### src/rtl/serial_slice_comparator.sv
// rtl/serial_slice_comparator.sv - multi-cycle magnitude comparator sharing one 2-bit slice compare cell

// Compares one 2-bit slice pair; the only compare logic in the comparator.
module slice_cmp2 (
    input  logic [1:0] a_i,
    input  logic [1:0] b_i,
    output logic       gt_o,
    output logic       eq_o,
    output logic       lt_o
);

    // Purely combinational 2-bit magnitude compare.
    always_comb begin
        gt_o = (a_i > b_i);
        eq_o = (a_i == b_i);
        lt_o = (a_i < b_i);
    end

endmodule

// Walks the operand slices MSB first through the shared cell and registers a one-hot result.
module serial_slice_comparator #(
    parameter int WIDTH      = 8,
    parameter bit EARLY_EXIT = 1'b1
) (
    input  logic             clk,
    input  logic             rst_n,
    input  logic             start,
    input  logic [WIDTH-1:0] a_in,
    input  logic [WIDTH-1:0] b_in,
    output logic             busy,
    output logic             done,
    output logic             gt,
    output logic             eq,
    output logic             lt
);

    localparam int NS = WIDTH / 2;
    localparam int IW = (NS > 1) ? $clog2(NS) : 1;
    localparam logic [IW-1:0] IDX_TOP = IW'(NS - 1);

    typedef enum logic [1:0] {
        S_IDLE,
        S_COMPARE,
        S_DONE
    } state_t;

    state_t           state_q, state_d;
    logic [WIDTH-1:0] a_q, a_d;
    logic [WIDTH-1:0] b_q, b_d;
    logic [IW-1:0]    idx_q, idx_d;
    logic             decided_q, decided_d;
    logic             dgt_q, dgt_d;
    logic             gt_q, gt_d;
    logic             eq_q, eq_d;
    logic             lt_q, lt_d;

    logic [1:0]       a_sl;
    logic [1:0]       b_sl;
    logic             cell_gt;
    logic             cell_eq;
    logic             cell_lt;
    logic             slice_ne;
    logic             finish;

    // Route the slice selected by idx into the shared cell.
    always_comb begin
        a_sl = 2'b00;
        b_sl = 2'b00;
        for (int i = 0; i < NS; i++) begin
            if (idx_q == IW'(i)) begin
                a_sl = a_q[2*i +: 2];
                b_sl = b_q[2*i +: 2];
            end
        end
    end

    slice_cmp2 u_cell (
        .a_i  (a_sl),
        .b_i  (b_sl),
        .gt_o (cell_gt),
        .eq_o (cell_eq),
        .lt_o (cell_lt)
    );

    // State register.
    always_ff @(posedge clk or negedge rst_n) begin
        if (!rst_n) begin
            state_q <= S_IDLE;
        end else begin
            state_q <= state_d;
        end
    end

    // Next-state, datapath next values and the final one-hot result.
    always_comb begin
        state_d   = state_q;
        a_d       = a_q;
        b_d       = b_q;
        idx_d     = idx_q;
        decided_d = decided_q;
        dgt_d     = dgt_q;
        gt_d      = gt_q;
        eq_d      = eq_q;
        lt_d      = lt_q;
        slice_ne  = !cell_eq;
        finish    = 1'b0;
        case (state_q)
            S_IDLE: begin
                if (start) begin
                    a_d       = a_in;
                    b_d       = b_in;
                    idx_d     = IDX_TOP;
                    decided_d = 1'b0;
                    dgt_d     = 1'b0;
                    state_d   = S_COMPARE;
                end
            end
            S_COMPARE: begin
                // The most significant unequal slice wins; later slices are ignored.
                if (!decided_q && slice_ne) begin
                    decided_d = 1'b1;
                    dgt_d     = cell_gt;
                end
                finish = (idx_q == '0) || (EARLY_EXIT && slice_ne);
                if (finish) begin
                    state_d = S_DONE;
                    // Load the outputs now so they change in the DONE cycle.
                    if (decided_q) begin
                        gt_d = dgt_q;
                        eq_d = 1'b0;
                        lt_d = !dgt_q;
                    end else if (slice_ne) begin
                        gt_d = cell_gt;
                        eq_d = 1'b0;
                        lt_d = cell_lt;
                    end else begin
                        gt_d = 1'b0;
                        eq_d = 1'b1;
                        lt_d = 1'b0;
                    end
                end else begin
                    idx_d = idx_q - IW'(1);
                end
            end
            S_DONE: begin
                state_d = S_IDLE;
            end
            default: begin
                state_d = S_IDLE;
            end
        endcase
    end

    // Operand, scan and result registers.
    always_ff @(posedge clk or negedge rst_n) begin
        if (!rst_n) begin
            a_q       <= '0;
            b_q       <= '0;
            idx_q     <= '0;
            decided_q <= 1'b0;
            dgt_q     <= 1'b0;
            gt_q      <= 1'b0;
            eq_q      <= 1'b0;
            lt_q      <= 1'b0;
        end else begin
            a_q       <= a_d;
            b_q       <= b_d;
            idx_q     <= idx_d;
            decided_q <= decided_d;
            dgt_q     <= dgt_d;
            gt_q      <= gt_d;
            eq_q      <= eq_d;
            lt_q      <= lt_d;
        end
    end

    assign busy = (state_q != S_IDLE);
    assign done = (state_q == S_DONE);
    assign gt   = gt_q;
    assign eq   = eq_q;
    assign lt   = lt_q;

endmodule
### config.mk
export PLATFORM = asap7
export DESIGN_NAME = serial_slice_comparator
export DESIGN_NICKNAME = d
export VERILOG_FILES = /design/src/rtl/serial_slice_comparator.sv
export SDC_FILE = /design/constraint.sdc
export NUM_CORES = 1
export LEC_CHECK = 0
export BUFFER_PORTS_ARGS = -buffer_cell BUFx2_ASAP7_75t_R
export CAP_MARGIN = 30
export CORE_UTILIZATION = 32
export CORNER = TC
export CTS_BUF_LIST = BUFx4_ASAP7_75t_R
export DETAILED_ROUTE_END_ITERATION = 6
export GPL_TIMING_DRIVEN = 0
export PLACE_DENSITY = 0.49
export SETUP_SLACK_MARGIN = 10.0
export SKIP_CTS_REPAIR_TIMING = 1
export SYNTH_ARGS = -nofsm -noshare
export SYNTH_HDL_FRONTEND = slang
export SYNTH_SLANG_ARGS = --single-unit
### constraint.sdc
# times in ps, capacitances in fF
create_clock -name clk -period 370 [get_ports clk]
set_input_delay 37 -clock clk [delete_from_list [all_inputs] [get_ports clk]]
set_output_delay 37 -clock clk [all_outputs]
set_load 2 [all_outputs]
==> results of run 1 <==
layout make-up:
| class | instances | area [um^2] | share of cell area |
|---|---|---|---|
| Timing Repair Buffer | 36 | 2.624 | 0.1004 |
| Tie cell | 25 | 1.094 | 0.04183 |
| Buffer | 7 | 0.8456 | 0.03235 |
| Tap cell | 58 | 1.691 | 0.06470 |
| Inverter | 15 | 0.6707 | 0.02566 |
| Sequential cell | 25 | 9.477 | 0.3625 |
| Multi-Input combinational cell | 89 | 9.331 | 0.3569 |
| Clock buffer | 4 | 0.4082 | 0.01562 |
kinds of logic after synthesis:
group / count (synthesis) / share of synthesized area
simple gates: 45 / 0.1990
compound gates: 43 / 0.2527
flops: 25 / 0.4653
buf+inv: 22 / 0.07445
fa+ha+maj: 1 / 0.006442
other cells: 1 / 0.002147
worst max-delay path: stages (launching register included):
cell and delay, ps:
DFFASRHQNx1_ASAP7_75t_R 88, INVx2_ASAP7_75t_R 28, OA211x2_ASAP7_75t_R 48, OA211x2_ASAP7_75t_R 38
OR4x1_ASAP7_75t_R 43, BUFx6f_ASAP7_75t_R 23, OAI21x1_ASAP7_75t_R 25, AO32x2_ASAP7_75t_R 37
layer usage:
layer  share of wire  up-vias
M7                 0        -
M6                 0        0
M5             0.035        0
M4             0.056       15
M3              0.51       48
M2              0.40      768
M1                 -      565
how the worst max path moves through the flow:
stage	from	to	slack, ps	depth (start not counted)
CTS	idx_q[0]	eq	21	7
floorplan	idx_q[0]	idx_q[0]	44	7
finish	idx_q[0]	eq	25	7
global route	idx_q[0]	eq	15	7
detailed placement	idx_q[0]	eq	22	7
global placement	idx_q[0]	idx_q[0]	23	7
layout by cell type (no fill, tap or decap):
cell	Yosys	routed
BUFx2_ASAP7_75t_R	4	40
BUFx12f_ASAP7_75t_R	1	1
OR2x2_ASAP7_75t_R	1	1
BUFx6f_ASAP7_75t_R	2	2
NAND2x1_ASAP7_75t_R	8	8
NOR2x1_ASAP7_75t_R	15	15
INVx1_ASAP7_75t_R	14	14
MAJx2_ASAP7_75t_R	1	1
DFFASRHQNx1_ASAP7_75t_R	25	25
OA21x2_ASAP7_75t_R	4	4
AO32x2_ASAP7_75t_R	1	1
AND4x1_ASAP7_75t_R	1	1
NAND3x1_ASAP7_75t_R	1	1
OR4x1_ASAP7_75t_R	2	2
INVx2_ASAP7_75t_R	1	1
OA211x2_ASAP7_75t_R	6	6
AO21x1_ASAP7_75t_R	18	18
AO211x2_ASAP7_75t_R	4	4
TIEHIx1_ASAP7_75t_R	1	25
AOI22x1_ASAP7_75t_R	4	4
AOI211x1_ASAP7_75t_R	2	2
AND3x1_ASAP7_75t_R	4	4
BUFx4_ASAP7_75t_R	0	4
OAI21x1_ASAP7_75t_R	3	3
AO32x1_ASAP7_75t_R	1	1
AND2x2_ASAP7_75t_R	13	13
per-stage QoR:
step	setup slack (ps)	instance area [um^2]
after CTS	21.44	25.19
after global placement	23.15	24.79
final	25.13	26.14
after detailed placement	21.54	24.79
after floorplan	44.26	21.42
after global routing	14.65	26.14
power by group:
part	internal, uW	total [uW]	switching [uW]
clock network	19.6	43.5	23.9
registers	130	158	28.0
logic	128	259	132
flip-flops by register name (all words and copies together), names as in the netlist:
register,count
gt,1
decided_q,1
b_q,8
dgt_q,1
eq,1
idx_q,2
a_q,8
lt,1
state_q,2
==> PnR_summary.wiki, run 1 <==
{| class="wikitable"
! Metric !! Value
|-
| Status || complete, no violations
|-
| Die Y || 9.978 um
|-
| Instance count of the mapped netlist || 137
|-
| Total global routing track utilization || 0.04873
|-
| Total of warnings raised by yosys || 1
|-
| Vias/cell || 5.390
|-
| Critical hold path startpoint || start
|-
| Leak || 0.01705 uW
|-
| Routing usage on M3 || 0.09886
|-
| Source-to-sink clock delay at the later pin of the worst-skew pair || 54 ps
|-
| Nets@finish || 221
|-
| Largest net degree at the start of global routing || 26
|-
| Clock-pin transition on the worst setup and hold timing paths || 25 ps
|-
| CTS Root Cell || BUFx4_ASAP7_75t_R
|-
| DRC violations left || 0
|-
| Via count of the first global-routing pass || 1,366
|-
| Area overhead of the layout relative to synthesis || 28.35%
|-
| Global-route wire length before repair || 609 um
|-
| Final setup skew || 3.419 ps
|-
| Sequential element share of the synthesized area || 0.4653
|-
| Fill count || 345
|-
| Horiz. Die Dim || 9.978 um
|-
| Final Instance Count excl. Fillers || 259
|-
| Initial cell density of the core || 0.3277
|-
| Instance count along the most critical hold path || 2
|-
| Total number of clock tree sinks || 25
|-
| Main flop type after synthesis || DFFASRHQNx1_ASAP7_75t_R
|-
| Initial drt markers || 21
|-
| RR Endpoint || eq
|-
| Most frequent cell after synthesis || DFFASRHQNx1_ASAP7_75t_R
|-
| Depth of the CTS H-tree || 1
|-
| Number of different library cells in the post-synthesis netlist || 25
|-
| Sum Neg Setup Slack || 0 ps
|-
| Share of cells above drive strength 1 || 0.3881
|-
| R2r setup slk || 25 ps
|-
| Clock tree from TritonCTS || done
|-
| Total number of vias || 1,396
|-
| Share of the clock period used by the worst path || 0.9321
|-
| Total die area || 99.56 um^2
|-
| Number of primary I/O pins || 24
|-
| Global route hottest layer || M2
|-
| Wire length the detailed router placed on M2 || 149 um
|-
| Detailed-route wire length per cell || 1.452 um
|-
| Top cells by area, synth || DFFASRHQNx1_ASAP7_75t_R 47%, AO21x1_ASAP7_75t_R 7.7%, NOR2x1_ASAP7_75t_R 6.4%, AND2x2_ASAP7_75t_R 5.6%, AO211x2_ASAP7_75t_R 4.6%
|-
| Yosys reg bits || 25
|-
| Antenna Nets Post-Route || 0
|-
| Worst-case clock buffer depth || 2
|-
| Tightest Pin Transition || 110.2 ps
|-
| Area share of the largest cell type after synthesis || 0.4653
|-
| Overflow after GRT || 0
|-
| M4 demand-to-capacity share in global routing || 0.01520
|-
| Routed wire length on M3 || 192 um
|-
| Share of synthesized registers carrying an async set or reset || 1.000
|-
| Total power density per cell area || 17,620 nW/um^2
|-
| Maximum fanout along the worst path || 8
|-
| # diodes || 0
|-
| Crit path launch type || register
|-
| Class of the tightest hold or removal check || in2reg
|-
| Number of pins exceeding their max-slew limit in the final report || 0
|-
| Gp weighted congestion || 0.5253
|-
| Leading area contributor after synthesis || DFFASRHQNx1_ASAP7_75t_R
|-
| Worst VDD drop || 0.002761 V
|-
| Input/output buffers || 23
|-
| Syn_area_per_cell || 0.1487 um^2
|-
| Post-layout util || 0.4206
|-
| Cells after DPL || 242
|-
| Worst setup path class || reg2reg
|-
| Number of core rows || 29
|-
| Depth of the worst register-to-register path || 7
|-
| Post-synth top cells || 25 x DFFASRHQNx1_ASAP7_75t_R, 18 x AO21x1_ASAP7_75t_R, 15 x NOR2x1_ASAP7_75t_R
|-
| Hold slack || 4.874 ps
|-
| Final hold vios || 0
|-
| Number of violations of the max-capacitance limit || 0
|-
| Worst r2r src || idx_q[0]
|-
| Critical path capture point type || register
|-
| Final min period || 344.9 ps
|-
| Number of setup violations in the final report || 0
|-
| GRT M2 Usage || 0.1039
|-
| Top achievable clock speed || 2900 MHz
|-
| Wire length after detailed routing || 376 um
|-
| Unrepaired setup endpoints after global routing || false
|-
| Placeable core region || 62.15 um^2
|-
| Worst relative slew slack || 0.6557
|-
| Total iterations of the first detailed-routing run || 2
|-
| Endpoint, Worst Hold || state_q[0]
|-
| M4 routed wirelength || 21 um
|-
| Area of the mapped netlist || 20.37 um^2
|-
| Tot Pwr || 460.7 uW
|-
| TritonCTS Buffers || 3
|-
| Required arrival time at the worst endpoint || 409 ps
|-
| HPWL after DPL || 292.8 um
|-
| Data arrival time of the critical path || 384 ps
|}
(Power assumes the default switching activity.)
==> run 2: changes to the inputs <==
- CORE_MARGIN: unset -> 1.2
==> run 2 against run 1 <==
Against the previous run:
- worst hold slack got worse by 1.2 ps
- global-route usage decreased by 0.39 points
- fmax about the same
- final cell count decreased by 0.77%
- critical path type unchanged
- combinational power about the same
- utilization increased by 1.7 points
- clock skew decreased by 0.30 ps
- clock power decreased by 0.9%
- critical path depth unchanged
- sequential cell count unchanged
- design area decreased by 0.22%
- largest power group unchanged
==> PnR_summary.wiki, run 2 (synthesized netlist as in run 1, its figures left out) <==
{| class="wikitable"
! Metric !! Value
|-
| Number of setup violations in the final report || 0 (unchanged)
|-
| HPWL after DPL || 294.1 um (+0.44%)
|-
| Biggest registers after layout || a_q (8), b_q (8)
|-
| Critical path capture point type || register
|-
| Total iterations of the first detailed-routing run || 2 (unchanged)
|-
| Maximum fanout along the worst path || 8 (unchanged)
|-
| Critical hold path startpoint || start
|-
| Final min period || 345.2 ps (+0.3155 ps)
|-
| Initial drt markers || 19 (-9.5%)
|-
| Leak || 0.01705 uW (unchanged)
|-
| Worst relative slew slack || 0.6439 (-0.01178)
|-
| Number of violations of the max-capacitance limit || 0 (unchanged)
|-
| Worst-case clock buffer depth || 2 (unchanged)
|-
| Vias/cell || 5.603 (+4.0%)
|-
| Tightest Pin Transition || 113.9 ps (+3.770 ps)
|-
| Final hold vios || 0 (unchanged)
|-
| Overflow after GRT || 0 (unchanged)
|-
| Placeable core region || 59.60 um^2 (-4.1%)
|-
| Total number of clock tree sinks || 25 (unchanged)
|-
| Class of the tightest hold or removal check || in2reg
|-
| Clock-pin transition on the worst setup and hold timing paths || 26 ps (about the same)
|-
| Gp weighted congestion || 0.5092 (-3.1%)
|-
| Sum Neg Setup Slack || 0 ps (unchanged)
|-
| Worst r2r src || idx_q[0]
|-
| Worst setup slack after placement || 22.48 ps (+0.9326 ps)
|-
| Total die area || 107.7 um^2 (+8.2%)
|-
| Top achievable clock speed || 2897 MHz (about the same)
|-
| Final setup slack of the worst path || 24.81 ps (-0.3155 ps)
|-
| Via count of the first global-routing pass || 1,364 (-0.15%)
|-
| Share of the clock period used by the worst path || 0.9329 (about the same)
|-
| Clock tree from TritonCTS || done
|-
| # diodes || 0 (unchanged)
|-
| Worst setup path class || reg2reg
|-
| Wire length after detailed routing || 387 um (+2.9%)
|-
| Total number of vias || 1,440 (+3.2%)
|-
| Post-layout util || 0.4376 (+0.01703)
|-
| Largest net degree at the start of global routing || 26 (unchanged)
|-
| Endpoint, Worst Hold || state_q[0]
|-
| Area overhead of the layout relative to synthesis || 28.06%
|-
| Source-to-sink clock delay at the later pin of the worst-skew pair || 54 ps (about the same)
|-
| Status || complete, no violations
|-
| Worst VDD drop || 0.003665 V (+33%)
|-
| Leading cell type in the layout, fill and taps excluded || BUFx2_ASAP7_75t_R
|-
| Detailed-route wire length per cell || 1.506 um (+3.7%)
|-
| Horiz. Die Dim || 10.38 um (+4.0%)
|-
| DRC violations left || 0 (unchanged)
|-
| Number of core rows || 28 (-3.4%)
|-
| Depth of the worst register-to-register path || 7 (unchanged)
|-
| Instance count along the most critical hold path || 2 (unchanged)
|-
| Depth of the CTS H-tree || 1 (unchanged)
|-
| Share of cells above drive strength 1 || 0.3881 (unchanged)
|-
| Antenna Nets Post-Route || 0 (unchanged)
|-
| Finished layout cell area || 26.08 um^2 (-0.22%)
|-
| Most frequent cells in the layout || 40 x BUFx2_ASAP7_75t_R, 25 x DFFASRHQNx1_ASAP7_75t_R, 25 x TIEHIx1_ASAP7_75t_R
|-
| Total power density per cell area || 17,660 nW/um^2 (+0.20%)
|-
| CTS Root Cell || BUFx4_ASAP7_75t_R
|-
| Number of pins exceeding their max-slew limit in the final report || 0 (unchanged)
|-
| Die Y || 10.38 um (+4.0%)
|-
| Input/output buffers || 23 (unchanged)
|-
| Global-route wire length before repair || 627 um (+3.0%)
|-
| Initial cell density of the core || 0.3417 (+0.01403)
|-
| Crit path launch type || register
|-
| Final setup skew || 3.118 ps (-0.3010 ps)
|-
| Data arrival time of the critical path || 385 ps (about the same)
|-
| Placed inst area || 24.73 um^2 (-0.24%)
|-
| Nets@finish || 221 (unchanged)
|-
| Total global routing track utilization || 0.04485 (-0.003874)
|-
| Unrepaired setup endpoints after global routing || false
|-
| Required arrival time at the worst endpoint || 410 ps (about the same)
|-
| Number of primary I/O pins || 24 (unchanged)
|-
| TritonCTS Buffers || 3 (unchanged)
|-
| R2r setup slk || 25 ps (about the same)
|-
| RR Endpoint || eq
|}
run 2: cell counts in the layout (fill, tap and decap cells not counted):
Identical to the previous run, type by type.
run 2: layout make-up:
class	count	area (um^2)
multi-input combinational	89	9.331
clock buffer	4	0.4082
inverter	15	0.6707
tie	25	1.094
tap	56	1.633
fill	333	33.52
sequential	25	9.477
timing repair buffer	36	2.624
buffer	7	0.8456
run 2: worst max-delay path by stage:
stage / from / to / slack, ps / cells past startpoint
2_1_floorplan: idx_q[0] / idx_q[0] / 44 / 7
3_3_place_gp: idx_q[0] / idx_q[0] / 24 / 7
3_5_place_dp: idx_q[0] / idx_q[0] / 22 / 7
4_1_cts: idx_q[0] / eq / 22 / 7
5_1_grt: idx_q[0] / eq / 12 / 7
6_report: idx_q[0] / eq / 25 / 7
run 2: stage by stage:
stage          total power, uW  hold slack, ps  cells
2_1_floorplan            382.8           15.84    161
3_3_place_gp             417.0           57.11    240
3_5_place_dp             419.9           57.18    240
4_1_cts                  462.6          -2.459    244
5_1_grt                  482.8           2.032    257
6_report                 460.5           3.721    257
run 2: report_power, final:
group | leakage (uW) | internal [uW] | switching (uW) | total, uW
clock network | 0.000477 | 19.6 | 23.6 | 43.1
logic | 0.0123 | 128 | 132 | 260
registers | 0.00429 | 130 | 28.0 | 158
total | 0.0170 | 277 | 184 | 461
run 2: worst max-delay path: stages, from the launching register on:
cell and delay (ps):
DFFASRHQNx1_ASAP7_75t_R 89, INVx2_ASAP7_75t_R 28, OA211x2_ASAP7_75t_R 48, OA211x2_ASAP7_75t_R 38, OR4x1_ASAP7_75t_R 43, BUFx6f_ASAP7_75t_R 23, OAI21x1_ASAP7_75t_R 25, AO32x2_ASAP7_75t_R 37
run 2: layer usage:
layer	part of all wire	track usage	up-vias	wire (um)
M4	0.052	0.01553	13	20
M5	0.036	0.01532	0	14
M6	0	0	0	0
M7	0	0	-	0
M1	-	-	565	-
M3	0.51	0.09124	44	196
M2	0.40	0.09570	818	154
